### src/rtl/rasm_pkg.sv
// Shared types and constants for the trigger/capture controller.
// Trigger source bit positions follow the enable vector layout {SPI, UART, ch[NUM_CH-1:0]}.
package rasm_pkg;

  typedef enum logic [2:0] {
    ST_IDLE  = 3'd0,
    ST_FILL  = 3'd1,
    ST_ARMED = 3'd2,
    ST_POST  = 3'd3,
    ST_DONE  = 3'd4
  } cap_state_t;

  localparam int ADDR_W_DEF = 9;
  localparam int NUM_CH_DEF = 5;
  localparam int DEPTH      = 2 ** ADDR_W_DEF;
  localparam int TRIG_UART  = NUM_CH_DEF;
  localparam int TRIG_SPI   = NUM_CH_DEF + 1;

endpackage

### src/rtl/trig_src_combine.sv
// Masks trigger sources with their enables and ORs them into one hit.
// Holds a pending flag so a pulse landing between sample strobes is not lost.
module trig_src_combine
  import rasm_pkg::*;
#(
  parameter int NUM_CH = NUM_CH_DEF
) (
  input  logic              clk,
  input  logic              rst_n,
  input  logic              i_uart_trig,
  input  logic              i_spi_trig,
  input  logic [NUM_CH-1:0] i_ch_trig,
  input  logic [NUM_CH+1:0] i_src_en,
  input  logic              i_arm,
  input  logic              i_clr,
  output logic              o_hit,
  output logic              o_pend
);

  logic [NUM_CH+1:0] w_src;
  logic              r_pend;

  assign w_src = {i_spi_trig, i_uart_trig, i_ch_trig};
  assign o_hit = |(w_src & i_src_en);

  // Pending only accumulates while armed; any other state drops it.
  always_ff @(posedge clk or negedge rst_n) begin
    if (!rst_n) begin
      r_pend <= 1'b0;
    end else if (i_clr || !i_arm) begin
      r_pend <= 1'b0;
    end else if (o_hit) begin
      r_pend <= 1'b1;
    end
  end

  assign o_pend = r_pend;

endmodule

### src/rtl/trig_capture_ctrl.sv
// Circular sample-RAM capture sequencer: pre-trigger fill, trigger arbitration, post-trigger count.
//   state    | meaning
//   ST_IDLE  | waiting for run
//   ST_FILL  | writing pre-trigger samples until fill count reaches pre
//   ST_ARMED | pre-trigger window full, wrapping writes, waiting for trigger
//   ST_POST  | trigger taken, writing tp_eff post-trigger samples
//   ST_DONE  | capture complete, writes stopped, flag sticky
module trig_capture_ctrl
  import rasm_pkg::*;
#(
  parameter int ADDR_W = ADDR_W_DEF,
  parameter int NUM_CH = NUM_CH_DEF
) (
  input  logic              clk,
  input  logic              rst_n,
  input  logic              i_run,
  input  logic              i_stop,
  input  logic              i_smpl_en,
  input  logic              i_uart_trig,
  input  logic              i_spi_trig,
  input  logic [NUM_CH-1:0] i_ch_trig,
  input  logic [NUM_CH+1:0] i_trig_src_en,
  input  logic [ADDR_W-1:0] i_trig_pos,
  input  logic              i_clr_done,
  output logic              o_we,
  output logic [ADDR_W-1:0] o_waddr,
  output logic              o_armed,
  output logic              o_triggered,
  output logic              o_capture_done,
  output logic [ADDR_W-1:0] o_trig_addr
);

  localparam logic [ADDR_W-1:0] ADDR_MAX = {ADDR_W{1'b1}};

  cap_state_t        r_state;
  cap_state_t        w_next;
  cap_state_t        w_start_state;
  logic [ADDR_W-1:0] r_waddr;
  logic [ADDR_W-1:0] r_smpl_cnt;
  logic [ADDR_W-1:0] r_post_cnt;
  logic [ADDR_W-1:0] r_tp_eff;
  logic [ADDR_W-1:0] r_trig_addr;
  logic              r_triggered;
  logic              r_armed;

  logic [ADDR_W-1:0] w_pre;
  logic [ADDR_W-1:0] w_pre_run;
  logic [ADDR_W-1:0] w_smpl_inc;
  logic [ADDR_W-1:0] w_post_inc;
  logic [ADDR_W-1:0] w_waddr_inc;
  logic              w_capturing;
  logic              w_run_ok;
  logic              w_hit;
  logic              w_pend;
  logic              w_accept;
  logic              w_we;

  // trig_pos is already ADDR_W bits, so min(trig_pos, DEPTH-1) is trig_pos itself.
  assign w_pre_run   = ADDR_MAX - i_trig_pos;
  assign w_pre       = ADDR_MAX - r_tp_eff;
  assign w_smpl_inc  = r_smpl_cnt + 1'b1;
  assign w_post_inc  = r_post_cnt + 1'b1;
  assign w_waddr_inc = r_waddr + 1'b1;

  assign w_capturing = (r_state == ST_FILL) || (r_state == ST_ARMED) || (r_state == ST_POST);
  assign w_run_ok    = i_run && ((r_state == ST_IDLE) || (r_state == ST_DONE));
  assign w_accept    = (r_state == ST_ARMED) && i_smpl_en && (w_pend || w_hit);
  assign w_we        = w_capturing && i_smpl_en;
  assign w_start_state = (w_pre_run == '0) ? ST_ARMED : ST_FILL;

  trig_src_combine #(
    .NUM_CH (NUM_CH)
  ) u_trig_src_combine (
    .clk         (clk),
    .rst_n       (rst_n),
    .i_uart_trig (i_uart_trig),
    .i_spi_trig  (i_spi_trig),
    .i_ch_trig   (i_ch_trig),
    .i_src_en    (i_trig_src_en),
    .i_arm       (r_state == ST_ARMED),
    .i_clr       (w_accept || i_stop),
    .o_hit       (w_hit),
    .o_pend      (w_pend)
  );

  always_ff @(posedge clk or negedge rst_n) begin
    if (!rst_n) begin
      r_state <= ST_IDLE;
    end else begin
      r_state <= w_next;
    end
  end

  always_comb begin
    w_next = r_state;
    unique case (r_state)
      ST_IDLE: begin
        if (i_run) w_next = w_start_state;
      end
      ST_FILL: begin
        if (i_smpl_en && (w_smpl_inc == w_pre)) w_next = ST_ARMED;
      end
      ST_ARMED: begin
        if (w_accept) w_next = (r_tp_eff == '0) ? ST_DONE : ST_POST;
      end
      ST_POST: begin
        if (i_smpl_en && (w_post_inc == r_tp_eff)) w_next = ST_DONE;
      end
      ST_DONE: begin
        if (i_run) begin
          w_next = w_start_state;
        end else if (i_clr_done) begin
          w_next = ST_IDLE;
        end
      end
      default: w_next = ST_IDLE;
    endcase
    if (i_stop) w_next = ST_IDLE;
  end

  always_ff @(posedge clk or negedge rst_n) begin
    if (!rst_n) begin
      r_waddr     <= '0;
      r_smpl_cnt  <= '0;
      r_post_cnt  <= '0;
      r_tp_eff    <= '0;
      r_trig_addr <= '0;
      r_triggered <= 1'b0;
      r_armed     <= 1'b0;
    end else if (i_stop) begin
      r_triggered <= 1'b0;
      r_armed     <= 1'b0;
    end else if (w_run_ok) begin
      r_waddr     <= '0;
      r_smpl_cnt  <= '0;
      r_post_cnt  <= '0;
      r_tp_eff    <= i_trig_pos;
      r_triggered <= 1'b0;
      r_armed     <= (w_pre_run == '0);
    end else begin
      if (w_we) r_waddr <= w_waddr_inc;
      if ((r_state == ST_FILL) && i_smpl_en) r_smpl_cnt <= w_smpl_inc;
      if ((r_state == ST_FILL) && (w_next == ST_ARMED)) r_armed <= 1'b1;
      if (w_accept) begin
        r_trig_addr <= w_waddr_inc;
        r_triggered <= 1'b1;
        r_post_cnt  <= '0;
      end
      if ((r_state == ST_POST) && i_smpl_en) r_post_cnt <= w_post_inc;
    end
  end

  assign o_we           = w_we;
  assign o_waddr        = r_waddr;
  assign o_armed        = r_armed;
  assign o_triggered    = r_triggered;
  assign o_capture_done = (r_state == ST_DONE);
  assign o_trig_addr    = r_trig_addr;

endmodule

### config.mk
export PLATFORM = ihp-sg13g2
export DESIGN_NAME = trig_capture_ctrl
export DESIGN_NICKNAME = d
export VERILOG_FILES = /design/src/rtl/rasm_pkg.sv /design/src/rtl/trig_src_combine.sv /design/src/rtl/trig_capture_ctrl.sv
export SDC_FILE = /design/constraint.sdc
export NUM_CORES = 1
export LEC_CHECK = 0
export ABC_AREA = 1
export BUFFER_PORTS_ARGS = -buffer_cell sg13g2_buf_1
export CORE_ASPECT_RATIO = 1.2
export CORE_UTILIZATION = 35
export CTS_CLUSTER_SIZE = 4
export DETAILED_ROUTE_END_ITERATION = 12
export PLACE_DENSITY_LB_ADDON = 0.12
export SLEW_MARGIN = 20
export SYNTH_ARGS = -nofsm -noshare
export SYNTH_HDL_FRONTEND = slang
export SYNTH_SLANG_ARGS = --single-unit
### constraint.sdc
create_clock -name clk -period 1.27 [get_ports clk]
set_input_delay 0.1905 -clock clk [delete_from_list [all_inputs] [get_ports clk]]
set_output_delay 0.1905 -clock clk [all_outputs]
set_load 0.01 [all_outputs]
# [Word-level counts from Yosys, hierarchy flattened]
# Index checks and enable logic that the tools add are counted.
[totals] ff_bits=51 wordCells=80 in_bits=29 output_inout_bits=22
[classes] reduce_logical=31 n_mux=25 eq_ne=7 bitwise_logic=3 n_addsub=5
[op_table] cell="two-way mux 9 bit" count=7
[op_table] cell="adder 9 x 1 -> 9 bit, second input constant" count=3
[op_table] cell="two-way mux 3 bit" count=8
[op_table] cell="equality test 9 bit" count=2
[op_table] cell="logical NOT 9 bit" count=2
[op_table] cell="subtractor 9 bit, first input constant" count=2
[op_table] cell="case mux 3 bit (5 select lines)" count=1
[op_table] cell="equality test 3 x 2 -> 1 bit, second input constant" count=3
[op_table] cell="logical AND 1 bit" count=9
[op_table] cell="nonzero test 3 bit" count=3
[op_table] cell="two-way mux 1 bit" count=8
[op_table] cell="AND reduction 2 bit" count=4
[op_table] cell="AND 7 bit" count=1
[op_table] cell="OR reduction 7 bit" count=1
[op_table] cell="logical OR 1 bit" count=6
[op_table] cell="nonzero test 2 bit" count=3
[op_table] cell="equality test 3 x 1 -> 1 bit, second input constant" count=1
[op_table] cell="equality test 3 bit, second input constant" count=1
[op_table] cell="logical NOT 3 bit" count=1
[op_table] cell="AND reduction 3 bit" count=1
[op_table] cell="two-way mux 2 bit" count=1
[op_table] cell="NOT 1 bit" count=2
[op_table] cell="logical NOT 1 bit" count=1

# [Longest topological paths before layout]
# Gate-level depths: netlist of run 1.
[depth] ltp_word=12 mapped_depth=16 mapped_depth_nobuf=16

# [Modules after synthesis]
# Synthesis of run 1 repeated with hierarchy kept, for this count alone.
[unflattened] cells_unflattened=404 area_unflattened_um2=5559.3
[by_module_without_submodules] mod="trig_capture_ctrl" cells_per_inst=386 instances=1 area_each_um2=5337.9
[by_module_without_submodules] mod="trig_src_combine" cells_per_inst=18 instances=1 area_each_um2=221.4

# [Worst setup path before layout of run 1]
# OpenSTA, ideal clock, no wires.
[synth_path] kind="reg-to-reg" from="reg r_post_cnt[0]" to="reg r_state[1]" slack_ns=0.013 required_time_ns=1.153 stages_incl_launch_ff=10 path_buffers=0 t_arrival_ns=1.141 synth_period_minus_slack_ns=1.257 cell_sequence="dfrbpq_1 -> nand3_1 -> nor3_2 -> nand4_1 -> xor2_1 -> xnor2_1 -> nor3_2 -> nor2b_1 -> nor2_1 -> nor2_1"
[synth_between] elab_chain_cells=6
[synth_lines] element="start, declared" line="trig_capture_ctrl.sv:40" text="logic [ADDR_W-1:0] r_post_cnt;"
[synth_lines] element="start signal, assigned" line="trig_capture_ctrl.sv:149" text="if ((r_state == ST_POST) && i_smpl_en) r_post_cnt <= w_post_inc;"
[synth_lines] element="adder 9 x 1 -> 9 bit" line="trig_capture_ctrl.sv:62" text="assign w_post_inc = r_post_cnt + 1'b1;"
[synth_lines] element="equality test 9 bit" line="trig_capture_ctrl.sv:107" text="if (i_smpl_en && (w_post_inc == r_tp_eff)) w_next = ST_DONE;"
[synth_lines] element="logical AND 1 bit" line="trig_capture_ctrl.sv:107"
[synth_lines] element="two-way mux 3 bit" line="trig_capture_ctrl.sv:107"
[synth_lines] element="case mux 3 bit (5 select lines)" line="trig_capture_ctrl.sv:96" text="unique case (r_state)"
[synth_lines] element="two-way mux 3 bit" line="trig_capture_ctrl.sv:118" text="if (i_stop) w_next = ST_IDLE;"
[synth_lines] element="via w_next[1]" line="trig_capture_ctrl.sv:36" text="cap_state_t w_next;"
[synth_lines] element="end signal, assigned" line="trig_capture_ctrl.sv:90" text="r_state <= w_next;"
[synth_lines] element="end, declared" line="trig_capture_ctrl.sv:35" text="cap_state_t r_state;"
# The timed path passes the listed nets, and every way through them passes these cells.
# A chain may end at the register's enable or synchronous reset.

# [Final worst setup path of run 1]
[layout_path] from="reg r_smpl_cnt[1]" to="reg r_state[1]"
[layout_between] elab_chain_cells=6
[layout_lines] element="start, declared" line="trig_capture_ctrl.sv:39" text="logic [ADDR_W-1:0] r_smpl_cnt;"
[layout_lines] element="start signal, assigned" line="trig_capture_ctrl.sv:142" text="if ((r_state == ST_FILL) && i_smpl_en) r_smpl_cnt <= w_smpl_inc;"
[layout_lines] element="adder 9 x 1 -> 9 bit" line="trig_capture_ctrl.sv:61" text="assign w_smpl_inc = r_smpl_cnt + 1'b1;"
[layout_lines] element="equality test 9 bit" line="trig_capture_ctrl.sv:101" text="if (i_smpl_en && (w_smpl_inc == w_pre)) w_next = ST_ARMED;"
[layout_lines] element="logical AND 1 bit" line="trig_capture_ctrl.sv:101"
[layout_lines] element="two-way mux 3 bit" line="trig_capture_ctrl.sv:101"
[layout_lines] element="case mux 3 bit (5 select lines)" line="trig_capture_ctrl.sv:96"
[layout_lines] element="two-way mux 3 bit" line="trig_capture_ctrl.sv:118"
[layout_lines] element="via w_next[1]" line="trig_capture_ctrl.sv:36"
# The timed path passes the listed nets, and every way through them passes these cells.

==> metrics.txt, run 1 <==
# TYPE chip_impl_metric gauge
chip_impl_info{name="critical-path-slowest-cell",value="sg13g2_dfrbpq_2"} 1
chip_impl_metric{name="cts_made_buffers",unit=""} 9
chip_impl_info{name="nature_of_the_critical_path_startpoint",value="register"} 1
chip_impl_metric{name="via_count_of_the_first_global_routing_pass",unit=""} 2945
chip_impl_metric{name="p_per_area",unit="nW/um^2"} 510
chip_impl_metric{name="maximum_clock_frequency",unit="GHz"} 0.705
chip_impl_metric{name="post_drt_via_cell_ratio",unit=""} 5.30
chip_impl_metric{name="place.gp.congestion",unit=""} 0.490
chip_impl_info{name="cts_tree",value="built"} 1
chip_impl_metric{name="postSynthRegisterBits",unit=""} 51
chip_impl_info{name="worst_path_most_repeated_cell",value="sg13g2_nand3_1"} 1
chip_impl_metric{name="totalNegativeSetupSlack",unit="ns"} -0.443
chip_impl_metric{name="grt_overflow",unit=""} 0
chip_impl_metric{name="floorplan.tapcells",unit=""} 0
chip_impl_metric{name="routed-via-count",unit=""} 2962
chip_impl_metric{name="yosysSeqAreaShare",unit="%"} 45.8
chip_impl_metric{name="final_net_count",unit=""} 585
chip_impl_info{name="violated_checks",value="negative setup slack"} 1
chip_impl_metric{name="r2r_slack",unit="ns"} -0.15
chip_impl_metric{name="critPathArrivalTime",unit="ns"} 1.54
chip_impl_info{name="timing.rr.start",value="r_smpl_cnt[1]"} 1
chip_impl_metric{name="buffer_ports.inserted",unit=""} 50
chip_impl_metric{name="clk-insertion-delay-late",unit="ns"} 0.24
chip_impl_metric{name="drive_gt1_share",unit="%"} 12.2
chip_impl_info{name="min_to",value="r_tp_eff[3]"} 1
chip_impl_metric{name="fin_hold_ws",unit="ns"} 0.122
chip_impl_metric{name="syn_area",unit="um^2"} 5460
chip_impl_info{name="mostFrequentLayoutCell",value="sg13g2_buf_1"} 1
chip_impl_metric{name="timing.final.hold_violations",unit=""} 0
chip_impl_metric{name="fanout_violations",unit=""} 0
chip_impl_metric{name="drt-initial-drc-count",unit=""} 102
chip_impl_info{name="cp-end-kind",value="register"} 1
chip_impl_metric{name="global_route_wire_length_before_repair",unit="um"} 18200
chip_impl_metric{name="core_area",unit="um^2"} 15000
chip_impl_metric{name="fp.dieH",unit="um"} 172
chip_impl_metric{name="drt_pass1_iterations",unit=""} 4
chip_impl_info{name="clock_tree.root_cell",value="sg13g2_buf_4"} 1
chip_impl_metric{name="timing.critical_path.slowest_cell_delay",unit="ns"} 0.22
chip_impl_metric{name="max_cap_viol_count",unit=""} 0
chip_impl_info{name="crit-reg2reg-capture",value="r_state[1]"} 1
chip_impl_metric{name="slew_headroom",unit="%"} 87.4
chip_impl_metric{name="final_worst_slack",unit="ns"} -0.149
chip_impl_info{name="setup_repair_after_global_routing_missed_its_margin",value="true"} 1
chip_impl_metric{name="synth_warnings",unit=""} 1
chip_impl_info{name="cp_cell_sequence",value="nand2_2 > nor3_2 > nand3_1 > buf_2 > nor2b_2 > buf_1 > nand3_1 > nand3_1 > nand2_2 > nand3_1 > nand2_1 > nor2_2 > nor2_1"} 1
chip_impl_metric{name="ys_types",unit=""} 26
chip_impl_info{name="outcome",value="finished, violations left"} 1
chip_impl_metric{name="grt_max_degree",unit=""} 9
chip_impl_info{name="mostFrequentLayoutCells",value="sg13g2_buf_1, sg13g2_nand2_1, sg13g2_dfrbpq_1"} 1
chip_impl_metric{name="final.setup_skew",unit="ns"} 0.00883
chip_impl_metric{name="cts_num_sinks",unit=""} 51
chip_impl_metric{name="tightestPinTransition",unit="ns"} 0.315
chip_impl_metric{name="groute.usage.overall",unit="%"} 6.27
chip_impl_metric{name="timing.final.crit_share",unit="%"} 112
chip_impl_metric{name="cellLeakagePower",unit="nW"} 525
chip_impl_metric{name="antenna_violating_nets_post_route",unit=""} 0
chip_impl_metric{name="postLayoutCellArea",unit="um^2"} 6900
chip_impl_metric{name="peakVddDrop",unit="mV"} 9.54
chip_impl_metric{name="dp_hpwl",unit="um"} 8980
chip_impl_metric{name="syn-mean-instance-area",unit="um^2"} 13.9
chip_impl_metric{name="detailedPlace.worstSlack",unit="ns"} -0.196
chip_impl_metric{name="initial_utilization",unit="%"} 36.4
chip_impl_metric{name="synth_cells",unit=""} 392
chip_impl_metric{name="detail_route.wl_per_cell",unit="um"} 20.4
chip_impl_metric{name="fp-row-count",unit=""} 35
chip_impl_metric{name="worst-r2r-cell-count",unit=""} 13
chip_impl_info{name="hold_path_class",value="input pin to register"} 1
chip_impl_metric{name="syn2layout_area_growth",unit="%"} 26.5
chip_impl_metric{name="placed_area",unit="um^2"} 6500
chip_impl_metric{name="grt_antenna_before_repair",unit=""} 0
chip_impl_metric{name="synth_nets",unit=""} 421
chip_impl_metric{name="antennaDiodeCount",unit=""} 0
chip_impl_metric{name="die_width",unit="um"} 149
chip_impl_metric{name="die_area",unit="um^2"} 25600
chip_impl_metric{name="detail_route.wirelength",unit="um"} 11400
chip_impl_metric{name="cts_htree_levels",unit=""} 3
chip_impl_metric{name="cp.required",unit="ns"} 1.39
chip_impl_metric{name="cts.clk_slew.worst_paths",unit="ns"} 0.06
chip_impl_info{name="path_class",value="register to register"} 1
chip_impl_metric{name="detail_route.drc_violations",unit=""} 0
chip_impl_metric{name="setup-violations-final",unit=""} 4
chip_impl_metric{name="cts_max_path_buffers",unit=""} 2
chip_impl_metric{name="final-max-slew-violation-count",unit=""} 0
chip_impl_metric{name="critPathMaxFanout",unit=""} 5
chip_impl_metric{name="io_pins",unit=""} 51
chip_impl_info{name="timing.hold.worst.start",value="i_trig_pos[3]"} 1
chip_impl_metric{name="worstHoldPathCells",unit=""} 3
chip_impl_metric{name="post-route-min-period",unit="ns"} 1.42
power breakdown:
group          internal (mW)  switching (mW)
Sequential              2.29          0.0486
Combinational          0.215           0.314
Clock                  0.274           0.376
Total                   2.78           0.738
flip-flops by register name, summed over array words and instances (netlist names):
register                   flops
o_trig_addr                    9
u_trig_src_combine.o_pend      1
o_armed                        1
r_post_cnt                     9
o_triggered                    1
r_tp_eff                       9
r_smpl_cnt                     9
o_waddr                        9
r_state                        3
kinds of logic after synthesis:
group	Yosys count	share of synthesized area (%)
xor+xnor	26	6.91
compound gates	51	8.68
flops	51	45.8
simple gates	212	31.3
buf+inv	45	4.95
mux	7	2.33
repair_timing:
action,CTS,global route
resized for setup,14,23
pin swaps,14,14
setup endpoints to repair,8,39
hold buffers,0,0
setup buffers,10,11
worst max path at each step:
stage | startpoint | endpoint | depth (start not counted) | slack [ns]
2_1_floorplan | r_post_cnt[0] | r_state[1] | 9 | 0.01
3_3_place_gp | r_smpl_cnt[0] | r_state[1] | 13 | -0.15
3_5_place_dp | r_smpl_cnt[0] | r_state[1] | 12 | -0.20
4_1_cts | r_smpl_cnt[1] | o_armed | 10 | -0.12
5_1_grt | r_smpl_cnt[0] | r_state[1] | 13 | -0.28
6_report | r_smpl_cnt[1] | r_state[1] | 13 | -0.15
per-layer routing:
| layer | wire length [um] | vias to the layer above | part of all wire, % | track usage, % |
|---|---|---|---|---|
| Metal1 | - | 1645 | - | - |
| Metal3 | 4350 | 53 | 38 | 8.93 |
| Metal5 | 14 | - | 0.12 | 0 |
| Metal4 | 415 | 2 | 3.6 | 0.0180 |
| Metal2 | 6600 | 1262 | 58 | 17.1 |
per-stage QoR:
| stage | cells | power (mW) | utilization, % |
|---|---|---|---|
| 2_1_floorplan | 392 | 2.66 | - |
| 3_3_place_gp | 529 | 2.87 | 43.3 |
| 3_5_place_dp | 529 | 2.88 | 43.3 |
| 4_1_cts | 553 | 3.54 | 45.2 |
| 5_1_grt | 559 | 3.70 | 46.1 |
| 6_report | 559 | 3.52 | 46.1 |
synth_stat cells:
| cell | count | area [um^2] |
|---|---|---|
| sg13g2_inv_1 | 40 | 218 |
| sg13g2_nand2_1 | 117 | 849 |
| sg13g2_dfrbpq_1 | 51 | 2500 |
| sg13g2_and2_1 | 2 | 18.1 |
| sg13g2_nor2_2 | 1 | 10.9 |
| sg13g2_buf_8 | 1 | 23.6 |
| sg13g2_nor3_2 | 3 | 49.0 |
| sg13g2_mux2_1 | 7 | 127 |
| sg13g2_nand3_1 | 28 | 254 |
| sg13g2_nand2_2 | 4 | 43.5 |
| sg13g2_nor2b_2 | 1 | 12.7 |
| sg13g2_xor2_1 | 3 | 43.5 |
| sg13g2_o21ai_1 | 35 | 318 |
| sg13g2_and4_1 | 1 | 14.5 |
| sg13g2_xnor2_1 | 23 | 334 |
| sg13g2_nor4_1 | 1 | 10.9 |
| sg13g2_nor2_1 | 31 | 225 |
| sg13g2_a221oi_1 | 1 | 14.5 |
| sg13g2_nor2b_1 | 3 | 27.2 |
| sg13g2_nand2b_1 | 6 | 54.4 |
| sg13g2_nand4_1 | 8 | 87.1 |
| sg13g2_nor3_1 | 6 | 54.4 |
| sg13g2_a22oi_1 | 1 | 10.8 |
| sg13g2_a21oi_1 | 13 | 118 |
| sg13g2_a21o_1 | 1 | 12.7 |
| sg13g2_buf_1 | 4 | 29.0 |
worst max-delay path, delay by kind of cell (launching register included):
kind | cells | cell delay (ns)
and+or+nand+nor | 11 | 0.88
buffers and inverters | 2 | 0.21
DFF | 1 | 0.22
cell type report:
| type | instances | area (um^2) |
|---|---|---|
| fill | 954 | 8080 |
| clock buffer | 9 | 131 |
| timing repair buffer | 158 | 1220 |
| inverter | 40 | 218 |
| clock inverter | 5 | 27.2 |
| multi-input combinational | 296 | 2800 |
| sequential | 51 | 2510 |
Note: power is estimated with default switching activity, not from simulation.
==> run 2, diff against run 1 <==
--- a/config.mk
+++ b/config.mk
@@ -7,8 +7,11 @@
 export LEC_CHECK = 0
 export ABC_AREA = 1
 export BUFFER_PORTS_ARGS = -buffer_cell sg13g2_buf_1
+export CELL_PAD_IN_SITES_DETAIL_PLACEMENT = 0
+export CELL_PAD_IN_SITES_GLOBAL_PLACEMENT = 2
 export CORE_ASPECT_RATIO = 1.2
-export CORE_UTILIZATION = 35
+export CORE_UTILIZATION = 33
+export CTS_BUF_LIST = sg13g2_buf_8
 export CTS_CLUSTER_SIZE = 4
 export DETAILED_ROUTE_END_ITERATION = 12
 export PLACE_DENSITY_LB_ADDON = 0.12
==> metrics.txt, run 2 (synthesis results as in run 1) <==
# TYPE chip_impl_metric gauge
chip_impl_info{name="outcome",value="finished, violations left"} 1
chip_impl_info{name="violated_checks",value="negative setup slack"} 1
chip_impl_metric{name="detail_route.wl_per_cell",unit="um"} 21.0
chip_impl_info{name="clock_tree.root_cell",value="sg13g2_buf_8"} 1
chip_impl_metric{name="die_width",unit="um"} 152
chip_impl_metric{name="drive_gt1_share",unit="%"} 12.7
chip_impl_metric{name="pwr-share-clk",unit="%"} 24.7
chip_impl_metric{name="syn2layout_area_growth",unit="%"} 29.3
chip_impl_metric{name="core_area",unit="um^2"} 15900
chip_impl_metric{name="detail_route.wirelength",unit="um"} 11800
chip_impl_metric{name="cts_max_path_buffers",unit=""} 2
chip_impl_metric{name="worst-r2r-cell-count",unit=""} 12
chip_impl_metric{name="antennaDiodeCount",unit=""} 0
chip_impl_metric{name="timing.final.hold_violations",unit=""} 0
chip_impl_metric{name="switching_share_of_total_power",unit="%"} 20.8
chip_impl_metric{name="grt_antenna_before_repair",unit=""} 0
chip_impl_metric{name="maximum_clock_frequency",unit="GHz"} 0.739
chip_impl_metric{name="post-route-min-period",unit="ns"} 1.35
chip_impl_metric{name="drt-initial-drc-count",unit=""} 85
chip_impl_metric{name="setup-violations-final",unit=""} 4
chip_impl_metric{name="power_switching",unit="mW"} 0.807
chip_impl_metric{name="final-max-slew-violation-count",unit=""} 0
chip_impl_metric{name="final_worst_slack",unit="ns"} -0.0836
chip_impl_metric{name="detail_route.drc_violations",unit=""} 0
chip_impl_info{name="cts_tree",value="built"} 1
chip_impl_metric{name="global_route_wire_length_before_repair",unit="um"} 18100
chip_impl_metric{name="cell_internal_pwr",unit="mW"} 3.08
chip_impl_metric{name="cp.required",unit="ns"} 1.32
chip_impl_metric{name="critPathMaxFanout",unit=""} 3
chip_impl_metric{name="routed-via-count",unit=""} 2922
chip_impl_metric{name="worstHoldPathCells",unit=""} 3
chip_impl_metric{name="peakVddDrop",unit="mV"} 9.06
chip_impl_metric{name="tightestPinTransition",unit="ns"} 0.279
chip_impl_metric{name="cts_made_buffers",unit=""} 9
chip_impl_metric{name="antenna_violating_nets_post_route",unit=""} 0
chip_impl_metric{name="place.gp.congestion",unit=""} 0.541
chip_impl_metric{name="max_cap_viol_count",unit=""} 0
chip_impl_metric{name="cts.clk_slew.worst_paths",unit="ns"} 0.03
chip_impl_metric{name="power.share.combinational",unit="%"} 14.8
chip_impl_metric{name="fanout_violations",unit=""} 0
chip_impl_metric{name="buffer_ports.inserted",unit=""} 50
chip_impl_metric{name="grt_overflow",unit=""} 0
chip_impl_metric{name="io_pins",unit=""} 51
chip_impl_metric{name="route.layer.metal2.wl",unit="um"} 6720
chip_impl_info{name="hold_path_class",value="input pin to register"} 1
chip_impl_metric{name="cts_num_sinks",unit=""} 51
chip_impl_metric{name="wl_metal4",unit="um"} 55
chip_impl_metric{name="critPathArrivalTime",unit="ns"} 1.41
chip_impl_metric{name="floorplan.tapcells",unit=""} 0
chip_impl_metric{name="fp-row-count",unit=""} 36
chip_impl_info{name="path_class",value="register to register"} 1
chip_impl_metric{name="via_count_of_the_first_global_routing_pass",unit=""} 2858
chip_impl_metric{name="die_area",unit="um^2"} 26800
chip_impl_metric{name="metal3_length",unit="um"} 4990
chip_impl_info{name="cp_cell_sequence",value="inv_1 > nor3_2 > nand3_1 > buf_1 > nor2b_2 > nand2_2 > nand2_1 > nand3_1 > nand2_1 > nand3_1 > buf_1 > a21oi_2"} 1
chip_impl_metric{name="layout.filler_cells",unit=""} 1035
chip_impl_metric{name="p_per_area",unit="nW/um^2"} 550
chip_impl_metric{name="drt_pass1_iterations",unit=""} 4
chip_impl_metric{name="timing.critical_path.slowest_cell_delay",unit="ns"} 0.20
chip_impl_metric{name="final.setup_skew",unit="ns"} 0.00536
chip_impl_metric{name="fp.dieH",unit="um"} 176
chip_impl_metric{name="clk-insertion-delay-late",unit="ns"} 0.18
chip_impl_metric{name="timing.final.crit_share",unit="%"} 107
chip_impl_info{name="worst_path_most_repeated_cell",value="sg13g2_nand3_1"} 1
chip_impl_metric{name="totalNegativeSetupSlack",unit="ns"} -0.271
chip_impl_metric{name="slew_headroom",unit="%"} 88.9
chip_impl_info{name="critical-path-slowest-cell",value="sg13g2_dfrbpq_1"} 1
chip_impl_metric{name="cellLeakagePower",unit="nW"} 579
chip_impl_info{name="nature_of_the_critical_path_startpoint",value="register"} 1
chip_impl_info{name="setup_repair_after_global_routing_missed_its_margin",value="true"} 1
chip_impl_metric{name="initial_utilization",unit="%"} 34.2
chip_impl_metric{name="grt_max_degree",unit=""} 9
chip_impl_metric{name="dp_hpwl",unit="um"} 9610
chip_impl_metric{name="place.detailed.instances",unit=""} 533
chip_impl_metric{name="groute.usage.overall",unit="%"} 5.98
chip_impl_metric{name="post_drt_via_cell_ratio",unit=""} 5.22
chip_impl_info{name="cp-end-kind",value="register"} 1
chip_impl_metric{name="layout.cells.non_filler",unit=""} 560
chip_impl_metric{name="cts_htree_levels",unit=""} 3
chip_impl_info{name="mostFrequentLayoutCell",value="sg13g2_buf_1"} 1
chip_impl_info{name="mostFrequentLayoutCells",value="sg13g2_buf_1, sg13g2_nand2_1, sg13g2_dfrbpq_1"} 1
chip_impl_metric{name="final_net_count",unit=""} 586
chip_impl_metric{name="sequentialPowerShare",unit="%"} 60.5
[run 2: final cells by class]
class | count | area (um^2) | area share, %
Multi-Input combinational cell | 296 | 2820 | 40.0
Clock buffer | 9 | 212 | 3.01
Timing Repair Buffer | 159 | 1270 | 18.0
Sequential cell | 51 | 2510 | 35.5
Inverter | 40 | 220 | 3.11
Clock inverter | 5 | 27.2 | 0.386
[run 2: final timing paths]
| path | from | endpoint | slack [ns] |
|---|---|---|---|
| worst min register to register | r_post_cnt[7] | r_post_cnt[7] | 0.30 |
| worst max register to register | r_smpl_cnt[3] | o_armed | -0.08 |
| worst min-delay path | i_trig_pos[1] | r_tp_eff[1] | 0.19 |
| worst max-delay path | r_smpl_cnt[3] | o_armed | -0.08 |
| max in group asynchronous | rst_n | o_waddr[8] | 0.59 |
| min in group asynchronous | rst_n | r_smpl_cnt[0] | 0.39 |
[run 2: what timing repair did]
action	4_1_cts	5_1_grt
pin swaps	17	23
cloned	0	0
endpoints found under the setup margin	4	28
hold buffers	0	0
setup buffers	8	5
resized for setup	11	30
[run 2: power by group through the flow]
stage | clock network, mW | logic (mW) | registers, mW
2_1_floorplan | 0 | 0.279 | 2.38
3_3_place_gp | 0 | 0.535 | 2.36
3_5_place_dp | 0 | 0.537 | 2.37
4_1_cts | 0.998 | 0.546 | 2.34
5_1_grt | 1.05 | 0.644 | 2.36
6_report | 0.958 | 0.575 | 2.35
[run 2: worst max-delay path: cells and delay by family, from the launching register on]
family,cells,cell delay (ns)
DFF,1,0.20
AOI/OAI and AO/OA,1,0.05
buffers and inverters,3,0.27
and+or+nand+nor,8,0.71
[run 2: layer usage]
layer	GRT usage, %	part of all wire, %
Metal5	0	0
Metal4	0	0.47
Metal3	8.99	42
Metal2	15.8	57
[run 2: through the flow]
step | worst slack, ns | instance area, um^2 | util, % | total power [mW] | hold WS [ns]
2_1_floorplan | 0.0125 | 5460 | - | 2.66 | 0.243
3_3_place_gp | -0.169 | 6560 | 41.1 | 2.90 | 0.293
3_5_place_dp | -0.174 | 6560 | 41.1 | 2.90 | 0.299
4_1_cts | -0.100 | 6890 | 43.2 | 3.89 | 0.173
5_1_grt | -0.210 | 7050 | 44.3 | 4.05 | 0.176
6_report | -0.0836 | 7050 | 44.3 | 3.88 | 0.193
==> run 3, diff against run 2 <==
--- a/config.mk
+++ b/config.mk
@@ -5,12 +5,11 @@
 export SDC_FILE = /design/constraint.sdc
 export NUM_CORES = 1
 export LEC_CHECK = 0
-export ABC_AREA = 1
 export BUFFER_PORTS_ARGS = -buffer_cell sg13g2_buf_1
 export CELL_PAD_IN_SITES_DETAIL_PLACEMENT = 0
 export CELL_PAD_IN_SITES_GLOBAL_PLACEMENT = 2
 export CORE_ASPECT_RATIO = 1.2
-export CORE_UTILIZATION = 33
+export CORE_UTILIZATION = 35
 export CTS_BUF_LIST = sg13g2_buf_8
 export CTS_CLUSTER_SIZE = 4
 export DETAILED_ROUTE_END_ITERATION = 12
==> metrics.txt, run 3 <==
# TYPE chip_impl_metric gauge
chip_impl_metric{name="via_count_of_the_first_global_routing_pass",unit=""} 2941
chip_impl_metric{name="syn2layout_area_growth",unit="%"} 21.2
chip_impl_metric{name="p_per_area",unit="nW/um^2"} 588
chip_impl_info{name="yosys.cell_count.top_type",value="sg13g2_o21ai_1"} 1
chip_impl_metric{name="synth_nets",unit=""} 372
chip_impl_metric{name="cts_num_sinks",unit=""} 51
chip_impl_metric{name="placed_area",unit="um^2"} 6230
chip_impl_info{name="min_to",value="r_tp_eff[1]"} 1
chip_impl_metric{name="place.detailed.instances",unit=""} 443
chip_impl_metric{name="detail_route.wirelength",unit="um"} 11700
chip_impl_metric{name="worst-r2r-cell-count",unit=""} 7
chip_impl_metric{name="syn-mean-instance-area",unit="um^2"} 15.8
chip_impl_metric{name="ys_types",unit=""} 30
chip_impl_metric{name="grt_antenna_before_repair",unit=""} 0
chip_impl_metric{name="postSynthRegisterBits",unit=""} 51
chip_impl_info{name="synth_area_leader_cell",value="sg13g2_dfrbpq_1"} 1
chip_impl_metric{name="grt_overflow",unit=""} 0
chip_impl_info{name="mostFrequentLayoutCells",value="sg13g2_buf_1, sg13g2_o21ai_1, sg13g2_dfrbpq_1"} 1
chip_impl_metric{name="global_route_wire_length_before_repair",unit="um"} 18700
chip_impl_metric{name="layout.filler_cells",unit=""} 951
chip_impl_metric{name="post-route-min-period",unit="ns"} 1.25
chip_impl_metric{name="clk-insertion-delay-late",unit="ns"} 0.17
chip_impl_metric{name="max_cap_viol_count",unit=""} 0
chip_impl_metric{name="synth_warnings",unit=""} 1
chip_impl_metric{name="critPathMaxFanout",unit=""} 4
chip_impl_info{name="synth-main-ff-cell",value="sg13g2_dfrbpq_1"} 1
chip_impl_metric{name="fanout_violations",unit=""} 0
chip_impl_metric{name="routed-via-count",unit=""} 2822
chip_impl_metric{name="worstHoldPathCells",unit=""} 2
chip_impl_metric{name="timing.critical_path.slowest_cell_delay",unit="ns"} 0.23
chip_impl_info{name="cp_cell_sequence",value="and4_2 > buf_2 > a221oi_1 > or4_1 > and4_1 > a221oi_1 > nor3_2"} 1
chip_impl_metric{name="io_pins",unit=""} 51
chip_impl_metric{name="setup-violations-final",unit=""} 0
chip_impl_info{name="cp-end-kind",value="register"} 1
chip_impl_metric{name="cts.clk_slew.worst_paths",unit="ns"} 0.03
chip_impl_metric{name="core_area",unit="um^2"} 15000
chip_impl_metric{name="crit_buf_inv",unit=""} 1
chip_impl_metric{name="antennaDiodeCount",unit=""} 0
chip_impl_metric{name="cellLeakagePower",unit="nW"} 551
chip_impl_metric{name="buffer_ports.inserted",unit=""} 50
chip_impl_metric{name="tightestPinTransition",unit="ns"} 0.276
chip_impl_info{name="timing.hold.worst.start",value="i_trig_pos[1]"} 1
chip_impl_metric{name="timing.final.hold_violations",unit=""} 0
chip_impl_info{name="cts_tree",value="built"} 1
chip_impl_info{name="nature_of_the_critical_path_startpoint",value="register"} 1
chip_impl_metric{name="die_area",unit="um^2"} 25500
chip_impl_metric{name="post-synth-top-area-fraction",unit="%"} 46.1
chip_impl_info{name="crit-reg2reg-capture",value="o_armed"} 1
chip_impl_metric{name="final.setup_skew",unit="ns"} 0.00391
chip_impl_info{name="cell_family_contributing_the_most_delay_on_the_critical_path",value="simple AND/OR/NAND/NOR gates"} 1
chip_impl_metric{name="post_drt_via_cell_ratio",unit=""} 6.12
chip_impl_metric{name="peakVddDrop",unit="mV"} 4.76
chip_impl_metric{name="dp_hpwl",unit="um"} 9010
chip_impl_info{name="timing.rr.start",value="r_smpl_cnt[1]"} 1
chip_impl_metric{name="drt-initial-drc-count",unit=""} 96
chip_impl_info{name="outcome",value="completed"} 1
chip_impl_metric{name="slew_headroom",unit="%"} 89.0
chip_impl_metric{name="syn_area",unit="um^2"} 5420
chip_impl_metric{name="finish.utilization",unit="%"} 43.8
chip_impl_metric{name="cts_max_path_buffers",unit=""} 2
chip_impl_metric{name="grt_max_degree",unit=""} 9
chip_impl_info{name="hold_path_class",value="input pin to register"} 1
chip_impl_info{name="path_class",value="register to register"} 1
chip_impl_metric{name="final-max-slew-violation-count",unit=""} 0
chip_impl_metric{name="final_net_count",unit=""} 487
chip_impl_metric{name="r2r_slack",unit="ns"} 0.02
chip_impl_metric{name="timing.final.crit_share",unit="%"} 98.7
chip_impl_info{name="synth_commonest_cells",value="sg13g2_o21ai_1, sg13g2_dfrbpq_1, sg13g2_nand2_1"} 1
chip_impl_metric{name="power_after_layout",unit="mW"} 3.87
chip_impl_metric{name="fp-row-count",unit=""} 35
chip_impl_metric{name="cts_made_buffers",unit=""} 9
chip_impl_metric{name="synth_cells",unit=""} 343
chip_impl_metric{name="maximum_clock_frequency",unit="GHz"} 0.798
chip_impl_metric{name="groute.usage.overall",unit="%"} 6.45
chip_impl_metric{name="drive_gt1_share",unit="%"} 7.38
chip_impl_metric{name="postLayoutCellArea",unit="um^2"} 6570
chip_impl_metric{name="critPathArrivalTime",unit="ns"} 1.31
chip_impl_metric{name="detail_route.drc_violations",unit=""} 0
chip_impl_metric{name="totalNegativeSetupSlack",unit="ns"} 0
chip_impl_metric{name="place.gp.congestion",unit=""} 0.468
chip_impl_metric{name="layout.cells.non_filler",unit=""} 461
chip_impl_metric{name="drt_pass1_iterations",unit=""} 4
chip_impl_metric{name="initial_utilization",unit="%"} 36.2
chip_impl_info{name="setup_repair_after_global_routing_missed_its_margin",value="true"} 1
chip_impl_metric{name="die_width",unit="um"} 149
chip_impl_info{name="mostFrequentLayoutCell",value="sg13g2_buf_1"} 1
chip_impl_info{name="synth.top_cells.by_area",value="sg13g2_dfrbpq_1, sg13g2_o21ai_1, sg13g2_xnor2_1"} 1
chip_impl_metric{name="antenna_violating_nets_post_route",unit=""} 0
chip_impl_info{name="worst_path_most_repeated_cell",value="sg13g2_a221oi_1"} 1
chip_impl_metric{name="yosysSeqAreaShare",unit="%"} 46.1
chip_impl_metric{name="detail_route.wl_per_cell",unit="um"} 25.3
chip_impl_metric{name="cp.required",unit="ns"} 1.33
chip_impl_metric{name="fp.dieH",unit="um"} 171
chip_impl_metric{name="cts_htree_levels",unit=""} 3
chip_impl_metric{name="floorplan.tapcells",unit=""} 0
chip_impl_info{name="clock_tree.root_cell",value="sg13g2_buf_8"} 1
chip_impl_info{name="critical-path-slowest-cell",value="sg13g2_or4_1"} 1
==> run 3: changes by cell type after synthesis, sizes merged, moves of 6 or more <==
cell | previous run | this run
nand2 | 121 | 37
inv | 40 | 9
o21ai | 35 | 56
nand3 | 28 | 16
buf | 5 | 15
nor2 | 32 | 24
xor2 | 3 | 10
nand2b | 6 | 12
==> run 3: cell families (layout without fill, tap and decap cells) <==
logic type / Yosys count / count (layout) / synth area share, %
mux: 11 / 11 / 3.68
flops: 51 / 51 / 46.1
xor+xnor: 29 / 29 / 7.77
buf+inv: 24 / 142 / 3.25
compound gates: 86 / 86 / 15.6
simple gates: 142 / 142 / 23.6
==> run 3: metal layers <==
metal	global-route usage, %	vias up	routed length, um
Metal5	0	-	0
Metal4	0	2	86
Metal3	10.4	26	5220
Metal2	16.0	1297	6360
Metal1	-	1497	-
==> run 3: stage by stage <==
stage	setup slack (ns)	hold slack, ns
global placement	-0.0296	0.269
finish	0.0171	0.218
global route	-0.0733	0.205
floorplan	-0.00610	0.251
CTS	0.00481	0.208
detailed placement	-0.0117	0.274
==> run 3: report_power, final <==
part	switching [mW]	internal [mW]	total, mW
combinational	0.245	0.238	0.483
sequential	0.0922	2.32	2.42
clock	0.432	0.534	0.967
==> run 3: worst reg2reg max path, stage by stage, from the launching register on <==
cell	delay [ns]
sg13g2_dfrbpq_2	0.20
sg13g2_and4_2	0.22
sg13g2_buf_2	0.10
sg13g2_a221oi_1	0.07
sg13g2_or4_1	0.23
sg13g2_and4_1	0.11
sg13g2_a221oi_1	0.15
sg13g2_nor3_2	0.05
==> run 3: what timing repair did <==
| item | CTS | global route |
|---|---|---|
| pin swaps | 8 | 10 |
| gates resized for setup | 3 | 10 |
| hold buffers | 0 | 0 |
| setup endpoints to repair | 1 | 20 |
| setup buffers | 3 | 1 |
==> run 3: how the worst max path moves through the flow <==
| stage | start | endpoint | slack, ns | cells past startpoint |
|---|---|---|---|---|
| after global placement | r_tp_eff[8] | r_state[1] | -0.03 | 6 |
| after CTS | r_smpl_cnt[3] | r_state[0] | 0.005 | 6 |
| after detailed placement | r_smpl_cnt[2] | r_state[0] | -0.01 | 6 |
| final | r_smpl_cnt[1] | o_armed | 0.02 | 7 |
| after global routing | r_smpl_cnt[1] | r_state[0] | -0.07 | 6 |
| after floorplan | r_smpl_cnt[0] | o_armed | -0.006 | 7 |
==> run 3: area by class of cell <==
cell class / count / area [um^2] / area share (%)
timing repair buffer: 119 / 976 / 14.9
multi-input combinational: 268 / 2800 / 42.6
clock buffer: 9 / 212 / 3.23
clock inverter: 5 / 27.2 / 0.414
inverter: 9 / 49.0 / 0.746
sequential: 51 / 2500 / 38.1
